### config.mk
export PLATFORM = ihp-sg13g2
export DESIGN_NAME = display_mux_ctrl
export DESIGN_NICKNAME = d
export VERILOG_FILES = /design/src/rtl/display_mux_ctrl.sv
export SDC_FILE = /design/constraint.sdc
export NUM_CORES = 1
export LEC_CHECK = 0
export ABC_AREA = 1
export BUFFER_PORTS_ARGS = -buffer_cell sg13g2_buf_2
export CAP_MARGIN = 15
export CORE_MARGIN = 22
export CORE_UTILIZATION = 57
export DETAILED_ROUTE_END_ITERATION = 7
export PLACE_DENSITY = 0.91
export SLEW_MARGIN = 20
export SYNTH_ARGS = -nofsm -noshare
export SYNTH_HDL_FRONTEND = slang
export SYNTH_SLANG_ARGS = --single-unit
### constraint.sdc
create_clock -name clk -period 1.45 [get_ports clk]
set_input_delay 0.2175 -clock clk [delete_from_list [all_inputs] [get_ports clk]]
set_output_delay 0.2175 -clock clk [all_outputs]
set_load 0.01 [all_outputs]
### src/rtl/display_mux_ctrl.sv
// Two-digit seven-segment multiplexer with blanking gaps; captures the operand
// pair once per frame so the digits and the LED sum always show the same values.
module display_mux_ctrl #(
  parameter int unsigned REFRESH_CNT = 20000,
  parameter int unsigned BLANK_CNT   = 200
) (
  input  logic       clk,
  input  logic       reset,
  input  logic [3:0] s0,
  input  logic [3:0] s1,
  input  logic       blank,
  output logic [3:0] digit,
  output logic       an0_n,
  output logic       an1_n,
  output logic [4:0] sum,
  output logic       frame_tick
);

  localparam int unsigned MAX_CNT = (REFRESH_CNT > BLANK_CNT) ? REFRESH_CNT : BLANK_CNT;
  localparam int unsigned CW      = $clog2(MAX_CNT + 1);

  localparam logic [CW-1:0] BLANK_LAST   = CW'(BLANK_CNT - 1);
  localparam logic [CW-1:0] REFRESH_LAST = CW'(REFRESH_CNT - 1);

  typedef enum logic [1:0] {
    ST_BLANK0,
    ST_SHOW0,
    ST_BLANK1,
    ST_SHOW1
  } state_e;

  state_e        state_q;
  logic [CW-1:0] cnt_q;
  logic [CW-1:0] cnt_d;
  logic [3:0]    s0_q;
  logic [3:0]    s1_q;
  logic [3:0]    digit_q;
  logic          an0_q;
  logic          an1_q;
  logic [4:0]    sum_q;
  logic          tick_q;
  logic          blank_done;
  logic          show_done;

  assign cnt_d      = cnt_q + CW'(1);
  assign blank_done = (cnt_q == BLANK_LAST);
  assign show_done  = (cnt_q == REFRESH_LAST);

  // Frame sequencer; every output change happens on a state transition edge.
  always_ff @(posedge clk) begin
    if (reset) begin
      state_q <= ST_BLANK0;
      cnt_q   <= '0;
      s0_q    <= 4'h0;
      s1_q    <= 4'h0;
      digit_q <= 4'h0;
      an0_q   <= 1'b1;
      an1_q   <= 1'b1;
      sum_q   <= 5'h00;
      tick_q  <= 1'b0;
    end else begin
      tick_q <= 1'b0;
      unique case (state_q)
        ST_BLANK0: begin
          if (blank_done) begin
            state_q <= ST_SHOW0;
            cnt_q   <= '0;
            s0_q    <= s0;
            s1_q    <= s1;
            sum_q   <= 5'(s0) + 5'(s1);
            digit_q <= s0;
            an0_q   <= 1'b0;
            tick_q  <= 1'b1;
          end else begin
            cnt_q <= cnt_d;
          end
        end
        ST_SHOW0: begin
          if (show_done) begin
            state_q <= ST_BLANK1;
            cnt_q   <= '0;
            an0_q   <= 1'b1;
            digit_q <= 4'h0;
          end else begin
            // Hold the latched operand; live s0 is ignored until the next capture.
            cnt_q   <= cnt_d;
            digit_q <= s0_q;
          end
        end
        ST_BLANK1: begin
          if (blank_done) begin
            state_q <= ST_SHOW1;
            cnt_q   <= '0;
            digit_q <= s1_q;
            an1_q   <= 1'b0;
          end else begin
            cnt_q <= cnt_d;
          end
        end
        ST_SHOW1: begin
          if (show_done) begin
            state_q <= ST_BLANK0;
            cnt_q   <= '0;
            an1_q   <= 1'b1;
            digit_q <= 4'h0;
          end else begin
            cnt_q <= cnt_d;
          end
        end
        default: begin
          state_q <= ST_BLANK0;
          cnt_q   <= '0;
        end
      endcase
    end
  end

  // blank only gates the anodes, with no added latency.
  assign an0_n      = an0_q | blank;
  assign an1_n      = an1_q | blank;
  assign digit      = digit_q;
  assign sum        = sum_q;
  assign frame_tick = tick_q;

endmodule

# [Word-level counts from Yosys, hierarchy flattened]
# Index checks and enable logic that the tools add are counted.
[classes] n_addsub=2 muxes=18 n_bitwise=3 n_reduce_logical=11 eq_ne=9
[ops] operator="$mux W15" n=2
[ops] operator="$pmux W15 S2" n=1
[ops] operator="$mux W4" n=4
[ops] operator="$pmux W4 S4" n=1
[ops] operator="$add A15 B1 Y15 const B" n=1
[ops] operator="$eq A15 B15 Y1 const B" n=1
[ops] operator="$eq A15 B8 Y1 const B" n=1
[ops] operator="$reduce_and A3 Y1" n=3
[ops] operator="$mux W2" n=4
[ops] operator="$ne A2 B2 Y1 const B" n=4
[ops] operator="$pmux W2 S4" n=1
[ops] operator="$reduce_or A2 Y1" n=3
[ops] operator="$add A4 B4 Y5" n=1
[ops] operator="$eq A2 B2 Y1 const B" n=2
[ops] operator="$pmux W1 S2" n=2
[ops] operator="$reduce_and A4 Y1" n=1
[ops] operator="$reduce_bool A2 Y1" n=2
[ops] operator="$mux W1" n=3
[ops] operator="$eq A2 B1 Y1 const B" n=1
[ops] operator="$logic_not A2 Y1" n=1
[ops] operator="$or A1 B1 Y1" n=2
[ops] operator="$reduce_and A2 Y1" n=1
[ops] operator="$not A1 Y1" n=1
[word_totals] reg_bits=37 inputBits=11 word_cells=52

# [Longest topological paths before layout]
# Gate-level depths: netlist of run 1.
[logic_depth] word_depth=3 depth_mapped=9 ltp_nobuf=8

# [Worst setup path after synthesis of run 1]
# Ideal clock, no wire load.
[synth_path] path_kind="flip-flop to flip-flop" from="register cnt_q[0]" to="register cnt_q[14]" t_arrival_ps=1154 required_time_ps=1331 path_slack_ps=177 synth_period_minus_slack_ps=1273 n_path_buf=0 path_stages_with_launch=8 path_cell_list="dfrbpq_1 nand3_1 nor3_2 nand4_1 nor3_2 nand3_1 nand2_1 nor2b_2"
[synth_between] elab_chain_len=3
[synth_rtl] item="start: declaration" line_no="33" source="logic [CW-1:0] cnt_q;"
[synth_rtl] item="start signal: assignment" line_no="75" source="cnt_q <= cnt_d;"
[synth_rtl] item="start signal: assignment" line_no="86" source="cnt_q <= cnt_d;"
[synth_rtl] item="start signal: assignment" line_no="97" source="cnt_q <= cnt_d;"
[synth_rtl] item="$add A15 B1 Y15, or another cell as far along" line_no="45" source="assign cnt_d = cnt_q + CW'(1);"
[synth_rtl] item="$mux W15, on equally long branches"
[synth_rtl] item="$pmux W15 S2 (*)" line_no="63" source="unique case (state_q)"
# Every way passes the cells marked *; elsewhere a longest branch is shown, timed or not.
# A chain may end at the register's enable or synchronous reset.

# [Final worst setup path of run 1]
[layout_path] from="register cnt_q[0]" to="register sum_q[2] (netlist: sum[2])"
[layout_between] elab_chain_len=2
[layout_rtl] item="$eq A15 B8 Y1" line_no="46" source="assign blank_done = (cnt_q == BLANK_LAST);"
[layout_rtl] item="$reduce_and A2 Y1 (no line)"
[layout_rtl] item="end signal: assignment" line_no="70" source="sum_q <= 5'(s0) + 5'(s1);"
[layout_rtl] item="end: declaration" line_no="40" source="logic [4:0] sum_q;"
# Every way passes these cells.

==> metrics, run 1 <==
Site Rows 20; Slew @ Worst Pin 0.319 ns; total gr overflow 0; register area share after synthesis 0.531; fillers 298; Crit path required time 1.53 ns; Synth top area share 0.531; Final Routed Wirelength 6.25 mm; max-fanout violation count 0; Worst Setup Path Type register to register; area growth from synthesis to layout 19.9%; TritonRoute pass-1 iters 4; reg2reg path depth 8; Die ar. 14700 µm²; vias 1706; number of max-cap violations 0; vias in the first global route 1732; # DRC 0; most frequent cell after synthesis dfrbpq_1; Synth Area per Inst 14.9 µm²; Crit Path Max Fanout 8; HP Class input port to register; Post-Synthesis Cells 229; Final Max Tran Viols 0; Synthesis Warnings 1; PwrDens 469 nW/µm²; overall routing resource usage 0.0633; main combinational cell family by area after synthesis simple AND/OR/NAND/NOR gates; Max-slew headroom 0.873; die height 121 µm; worst vdd rail ir drop 0.00352 V; post-synthesis register bit count 37; netlist area before placement 3410 µm²; RSZ-0062 raised after global routing no; clock root buffer buf_4; Placer Congestion 0.497; DIE WIDTH 121 µm; vias per inst 5.58; Reg clk slew, reported paths 0.04 ns; Sinks on Clock Net 37; part of the power in registers 0.719; critical path launch point type register; nets 316; DR iter-0 viols 81; Post-Route Utilization 0.700; hold path depth 3; flop-to-flop setup slack 0.09 ns; Hold Buf Count CTS 0; mux cell area share after synthesis 0; synth cell count leaders dfrbpq_1, inv_1, nand2_1; fraction of layout instances using a drive strength above 1 0.124; combinational share of power 0.039; largest net degree at the start of global routing 9; XOR/XNOR Fraction of Synth Area 0.0340; clock network power share 0.242; PortBufs 22; Compound-Gate Fraction of Synth Area 0.116; Sw Share 0.148; Skew-Pair Late Insertion Delay 0.22 ns; ANT nets after route 0; initial antenna violation count 0; post-synthesis cell type count 21; Non-Filler Instances 306; CORE AREA 5840 µm²; CTS Buffer Depth 2; switching power total 0.284 mW; Top FF cell, synth dfrbpq_1; H-tree depth 3; endpoints failing setup 0; outcome finished clean; DP Cell Count 293; CTS tree done; WL/cell 20.4 µm; Detailed Place HPWL 4.85 mm; skew final 0.00428 ns; final worst path period need 1.36 ns; Final Hold Fails 0; starting density of the core 0.584; Synth area leaders dfrbpq_1, nand2_1, inv_1; global-route wire length before repair 10.1 mm; Fmax 735 MHz; crit path DAT 1.44 ns; simple-gate share of the synthesized area 0.249; top cell type by total area after synthesis dfrbpq_1; CTS Buf Count 9; cell leakage power 125 nW; Internal Power 1.63 mW; final worst path period share 0.939; setup TNS 0 ns; I/O pin count 23; antenna cells 0; Worst setup EP type register; Tapcells 0
critical path, cell delays in order (launching register included):
cell and delay, ns:
dfrbpq_1 0.22, nand3_1 0.12, buf_4 0.11, nor3_1 0.11, nand3_1 0.12, nor2_2 0.16
buf_2 0.16, o21ai_1 0.10, a21oi_1 0.11
power groups by stage:
stage	clock network (mW)	registers, mW	logic, mW
6_report	0.464	1.38	0.0756
2_1_floorplan	0	1.39	0.0472
4_1_cts	0.473	1.38	0.0716
5_1_grt	0.514	1.38	0.0845
3_5_place_dp	0	1.40	0.0711
3_3_place_gp	0	1.39	0.0678
cells in the final DEF, fill, tap and decap left out:
master,netlist,routed
inv_1,34,37
dfrbpq_1,37,37
tiehi,1,37
nand2_1,29,29
nor2_1,25,25
buf_2,0,23
o21ai_1,20,20
a21oi_1,19,19
nor3_1,13,13
buf_1,6,11
nand3_1,10,10
buf_4,0,10
nand4_1,9,9
nand2b_1,4,4
a22oi_1,4,4
xor2_1,4,4
xnor2_1,4,4
nor3_2,2,2
nor2b_1,2,2
and2_1,2,2
nor2_2,1,1
nor4_2,0,1
nor4_1,2,1
nor2b_2,1,1
routing by layer:
layer,up-vias,wire (µm),global-route usage
Metal5,-,0,0
Metal4,0,204,0
Metal3,46,2590,0.0920
Metal2,758,3450,0.172
Metal1,902,-,-
cells by family (layout without fill, tap and decap cells):
family	after synthesis	count (layout)
AND/OR/NAND/NOR	100	100
buffers and inverters	40	81
XOR/XNOR	8	8
other	1	37
AO/OA/AOI/OAI	43	43
flip-flops	37	37
what timing repair did:
item | 4_1_cts | 5_1_grt
endpoints found under the setup margin | 0 | 9
setup buffers | 0 | 1
resized for setup | 0 | 2
flip-flops by register name (all words and copies together), names as in the netlist:
name and count:
an0_q 1, an1_q 1, cnt_q 15, digit 4
frame_tick 1, s0_q 4, s1_q 4, state_q 2
sum 5
stage by stage:
step	hold WS (ns)	area [µm²]	setup WS (ns)	power, mW
finish	0.194	4090	0.0889	1.92
global route	0.184	4090	0.00396	1.98
CTS	0.184	4060	0.0567	1.92
detailed placement	0.279	3920	0.0662	1.47
global placement	0.272	3920	0.194	1.46
floorplan	0.259	3670	0.177	1.44
worst paths after layout:
| kind | end | from |
|---|---|---|
| hold / removal | s1_q[0]$_SDFFE_PP0P_ | s1[0] |
| setup reg to reg | sum[2]$_SDFFE_PP0P_ | cnt_q[0]$_SDFF_PP0_ |
| hold reg to reg | cnt_q[4]$_SDFF_PP0_ | cnt_q[4]$_SDFF_PP0_ |
| setup / recovery | sum[2]$_SDFFE_PP0P_ | cnt_q[0]$_SDFF_PP0_ |
final cells by class:
cell class	instances	area [µm²]	share of cell area
Inverter	34	185	0.0453
Timing Repair Buffer	35	303	0.0741
Tie cell	37	269	0.0657
Clock inverter	3	16.3	0.00399
Multi-Input combinational cell	151	1370	0.336
Clock buffer	9	131	0.0319
Sequential cell	37	1810	0.443
Note: power is estimated with default switching activity, not from simulation.
==> run 2, diff against run 1 <==
Settings changed: PLACE_DENSITY 0.91 to 0.79.
==> run 2 against run 1 <==
  * Clock-buffer cell count is the same
  * Fmax increased by 1.9%
  * Wire length down 11%
  * Die area unchanged
  * Clock skew is essentially flat
  * Global-route usage is 0.80 points lower
  * Sequential share of layout area rose by 0.16 points
  * Hold slack worse by 0.0078 ns
  * Register-to-register slack gained 0.03 ns
  * Critical path type unchanged
  * Largest power group unchanged
==> metrics, run 2 (synthesis results as in run 1) <==
switching power total 0.277 mW; fillers 307; antenna cells 0; Metal4 wire length 58 µm; initial antenna violation count 0; PortBufs 22; Worst setup EP type register; Biggest register cnt_q; TritonRoute pass-1 iters 4; cell leakage power 124 nW; CTS tree done; die height 121 µm; CTS Buf Count 9; Reg clk slew, reported paths 0.04 ns; Final Max Tran Viols 0; starting density of the core 0.584; DR iter-0 viols 52; Metal3 Wirelength 2.56 mm; most frequent cells in the layout inv_1, dfrbpq_1, tiehi, nand2_1; # DRC 0; PwrDens 469 nW/µm²; Final Routed Wirelength 5.53 mm; Metal2 wire length 2.92 mm; total gr overflow 0; H-tree depth 3; vias per inst 5.22; Detailed Place HPWL 4.42 mm; Max-slew headroom 0.873; max reg flops 15; final worst path period need 1.34 ns; Placer Congestion 0.483; area of the multi-input gates 1360 µm²; area post-placement 3910 µm²; Crit Path Max Fanout 6; Sinks on Clock Net 37; number of max-cap violations 0; overall routing resource usage 0.0553; largest net degree at the start of global routing 9; part of the power in registers 0.721; critical path launch point type register; CORE AREA 5840 µm²; HP Class input port to register; crit path DAT 1.44 ns; area growth from synthesis to layout 19.5%; ANT nets after route 0; Site Rows 20; worst vdd rail ir drop 0.00362 V; Sw Share 0.145; combinational share of power 0.038; CP max-delay cell dfrbpq_1; nets 315; vias 1591; WL/cell 18.1 µm; fraction of layout instances using a drive strength above 1 0.128; clock network power share 0.241; max-fanout violation count 0; I/O pin count 23; FF/Latch Area 1810 µm²; vias in the first global route 1664; clock root buffer buf_4; crit path cell chain nand3_1, buf_4, nor3_2, nand4_1, nor3_2, nand3_1, nand2_1, nor2b_2; Internal Power 1.64 mW; outcome finished clean; DP Cell Count 292; Final Hold Fails 0; final worst path period share 0.921; Worst Setup Path Type register to register; CTS Buffer Depth 2; Non-Filler Instances 305; global-route wire length before repair 9.02 mm; setup TNS 0 ns; Skew-Pair Late Insertion Delay 0.22 ns; DIE WIDTH 121 µm; Slew @ Worst Pin 0.319 ns; Crit path largest cell delay 0.21 ns; RSZ-0062 raised after global routing yes; endpoints failing setup 0; post-route cell area 4080 µm²; Fmax 749 MHz; Tapcells 0; Crit path required time 1.55 ns; skew final 0.00478 ns; Hold Slack 0.187 ns; flop-to-flop setup slack 0.11 ns; Die ar. 14700 µm²
[run 2: what timing repair did]
action                     4_1_cts  5_1_grt
setup buffers                    0        1
hold buffers                     0        0
setup endpoints to repair        0        6
gates resized for setup          0        2
[run 2: through the flow]
stage | utilization | worst slack (ns) | total power, mW
global placement | 0.669 | 0.157 | 1.46
global route | 0.698 | -0.0314 | 1.97
floorplan | - | 0.177 | 1.44
CTS | 0.694 | 0.101 | 1.92
detailed placement | 0.669 | 0.112 | 1.46
finish | 0.698 | 0.115 | 1.91
[run 2: metal layers]
layer	track usage	share of wire
Metal5	0	0
Metal4	0	0.010
Metal3	0.0917	0.46
Metal2	0.135	0.53
[run 2: path summary, 6_finish.rpt]
kind | from | endpoint | cells after the start
max | cnt_q[0]$_SDFF_PP0_ | cnt_q[14]$_SDFF_PP0_ | 8
min | s1[0] | s1_q[0]$_SDFFE_PP0P_ | 3
min reg2reg | cnt_q[0]$_SDFF_PP0_ | cnt_q[0]$_SDFF_PP0_ | 1
max reg2reg | cnt_q[0]$_SDFF_PP0_ | cnt_q[14]$_SDFF_PP0_ | 8
[run 2: area by class of cell]
cell class / count / area share
Tie cell: 37 / 0.0659
Sequential cell: 37 / 0.445
Clock inverter: 3 / 0.00401
Multi-Input combinational cell: 151 / 0.334
Inverter: 34 / 0.0454
Clock buffer: 9 / 0.0321
Timing Repair Buffer: 34 / 0.0735
[run 2: power by group through the flow]
stage                     logic, mW  registers [mW]  clock network, mW
after floorplan              0.0472            1.39                  0
after global placement       0.0693            1.39                  0
after detailed placement     0.0700            1.39                  0
after CTS                    0.0704            1.38              0.476
after global routing         0.0816            1.38              0.508
final                        0.0723            1.38              0.462
[run 2: critical path, delay by kind of cell (launching register included)]
kind | cells | cell delay [ns]
and+or+nand+nor | 7 | 0.91
DFF | 1 | 0.21
buffers and inverters | 1 | 0.10
==> run 3, diff against run 2 <==
Settings changed: CORE_UTILIZATION 57 to 43, PLACE_DENSITY 0.79 to 0.62.
==> run 3 against run 2 <==
  * Clock-buffer cell count stayed put
  * Flip-flop and latch count unchanged
  * Critical path depth unchanged
  * Critical path type unchanged
  * Fmax increased by 3.6%
  * Final cell count grew 1.3%
  * Die area rose by 20%
  * Highest routed layer unchanged
  * Clock skew is 0.00081 ns higher
  * Largest cell class unchanged
==> metrics, run 3 (synthesis results as in run 1) <==
most frequent cells in the layout inv_1, dfrbpq_1, tiehi, nand2_1, buf_2; post-route cell area 4100 µm²; worst path bufs/invs 2; combinational share of power 0.038; fraction of layout instances using a drive strength above 1 0.126; crit path DAT 1.38 ns; DP Cell Count 293; Biggest register cnt_q; Reg clk slew, reported paths 0.04 ns; Crit Path Max Fanout 8; Sw Share 0.147; Fmax 776 MHz; starting density of the core 0.442; Placer Congestion 0.489; vias in the first global route 1756; ANT nets after route 0; part of the power in registers 0.719; final worst path period share 0.889; Slew @ Worst Pin 0.262 ns; CTS Buffer Depth 2; max reg flops 15; die height 133 µm; outcome finished clean; CP top delay family simple AND/OR/NAND/NOR gates; cell leakage power 237 nW; final worst path period need 1.29 ns; CTS tree done; TritonRoute pass-1 iters 4; Skew-Pair Late Insertion Delay 0.22 ns; Die ar. 17700 µm²; clock network power share 0.243; WL/cell 18.7 µm; Crit path required time 1.54 ns; DIE WIDTH 133 µm; fillers 474; CORE AREA 7720 µm²; HP Class input port to register; worst vdd rail ir drop 0.0113 V; total gr overflow 0; I/O pin count 23; Worst Setup Path Type register to register; PortBufs 22; critical path launch point type register; Tapcells 0; setup TNS 0 ns; pre-CTS setup slack 0.148 ns; area growth from synthesis to layout 20.2%; nets 319; Hold Buf Count CTS 0; number of max-cap violations 0; max-fanout violation count 0; global-route wire length before repair 9.71 mm; Final Routed Wirelength 5.78 mm; initial antenna violation count 0; antenna cells 0; vias 1625; skew final 0.00559 ns; Hold Slack 0.178 ns; Final Max Tran Viols 0; Worst Setup Slack, final 0.161 ns; Sinks on Clock Net 37; Crit path largest cell delay 0.21 ns; RSZ-0062 raised after global routing no; Non-Filler Instances 309; largest net degree at the start of global routing 9; clock root buffer buf_4; area post-placement 3920 µm²; overall routing resource usage 0.0481; endpoints failing setup 0; Detailed Place HPWL 4.53 mm; CP max-delay cell dfrbpq_1; Internal Power 1.64 mW; H-tree depth 3; Max-slew headroom 0.895; crit path cell chain inv_1, nand4_1, nor3_1, nand3_1, nor2_2, buf_2, o21ai_1, a21oi_1; PwrDens 467 nW/µm²; Post-Route Utilization 0.531; Final Hold Fails 0; Site Rows 23; Worst setup EP type register; Tot Pwr 1.92 mW; # DRC 0; switching power total 0.281 mW; DR iter-0 viols 61; CTS Buf Count 9; vias per inst 5.26
==> run 3: changes by cell type in the layout (fill, tap and decap cells not counted) <==
| cell | before | now |
|---|---|---|
| buf_4 | 10 | 9 |
| buf_2 | 25 | 26 |
| buf_1 | 8 | 12 |
==> run 3: final timing paths <==
kind                                           start                    to  slack [ns]  depth (start not counted)
worst max-delay path            cnt_q[12]$_SDFF_PP0_  s1_q[1]$_SDFFE_PP0P_        0.16                          8
worst min-delay path                           s1[0]  s1_q[0]$_SDFFE_PP0P_        0.18                          3
worst max register to register  cnt_q[12]$_SDFF_PP0_  s1_q[1]$_SDFFE_PP0P_        0.16                          8
worst min register to register    an0_q$_SDFFE_PP1P_    an0_q$_SDFFE_PP1P_        0.29                          2
==> run 3: worst reg2reg max path, delay by kind of cell, from the launching register on <==
| family | cells | stage delay, ns |
|---|---|---|
| AOI/OAI and AO/OA | 2 | 0.15 |
| buffers and inverters | 2 | 0.21 |
| DFF | 1 | 0.21 |
| and+or+nand+nor | 4 | 0.60 |
==> run 3: layout make-up <==
| cell class | count | area, µm² | area share |
|---|---|---|---|
| sequential | 37 | 1810 | 0.442 |
| multi-input combinational | 151 | 1360 | 0.332 |
| clock buffer | 9 | 131 | 0.0319 |
| inverter | 34 | 185 | 0.0452 |
| tie | 37 | 269 | 0.0655 |
| timing repair buffer | 38 | 323 | 0.0788 |
| clock inverter | 3 | 16.3 | 0.00398 |
==> run 3: what timing repair did <==
action / 4_1_cts / 5_1_grt
resized for setup: 0 / 3
setup buffers: 0 / 4
setup endpoints to repair: 0 / 13
==> run 3: routing by layer <==
metal | global-route usage | wire [µm] | vias up
Metal1 | - | - | 900
Metal2 | 0.114 | 2960 | 711
Metal3 | 0.0820 | 2730 | 14
Metal4 | 0 | 97 | 0
Metal5 | 0 | 0 | -
==> run 3: power by group through the flow <==
stage / registers (mW) / logic, mW / clock network, mW
after floorplan: 1.39 / 0.0472 / 0
after global routing: 1.38 / 0.0822 / 0.517
after detailed placement: 1.39 / 0.0701 / 0
final: 1.38 / 0.0723 / 0.465
after CTS: 1.38 / 0.0705 / 0.482
after global placement: 1.39 / 0.0698 / 0
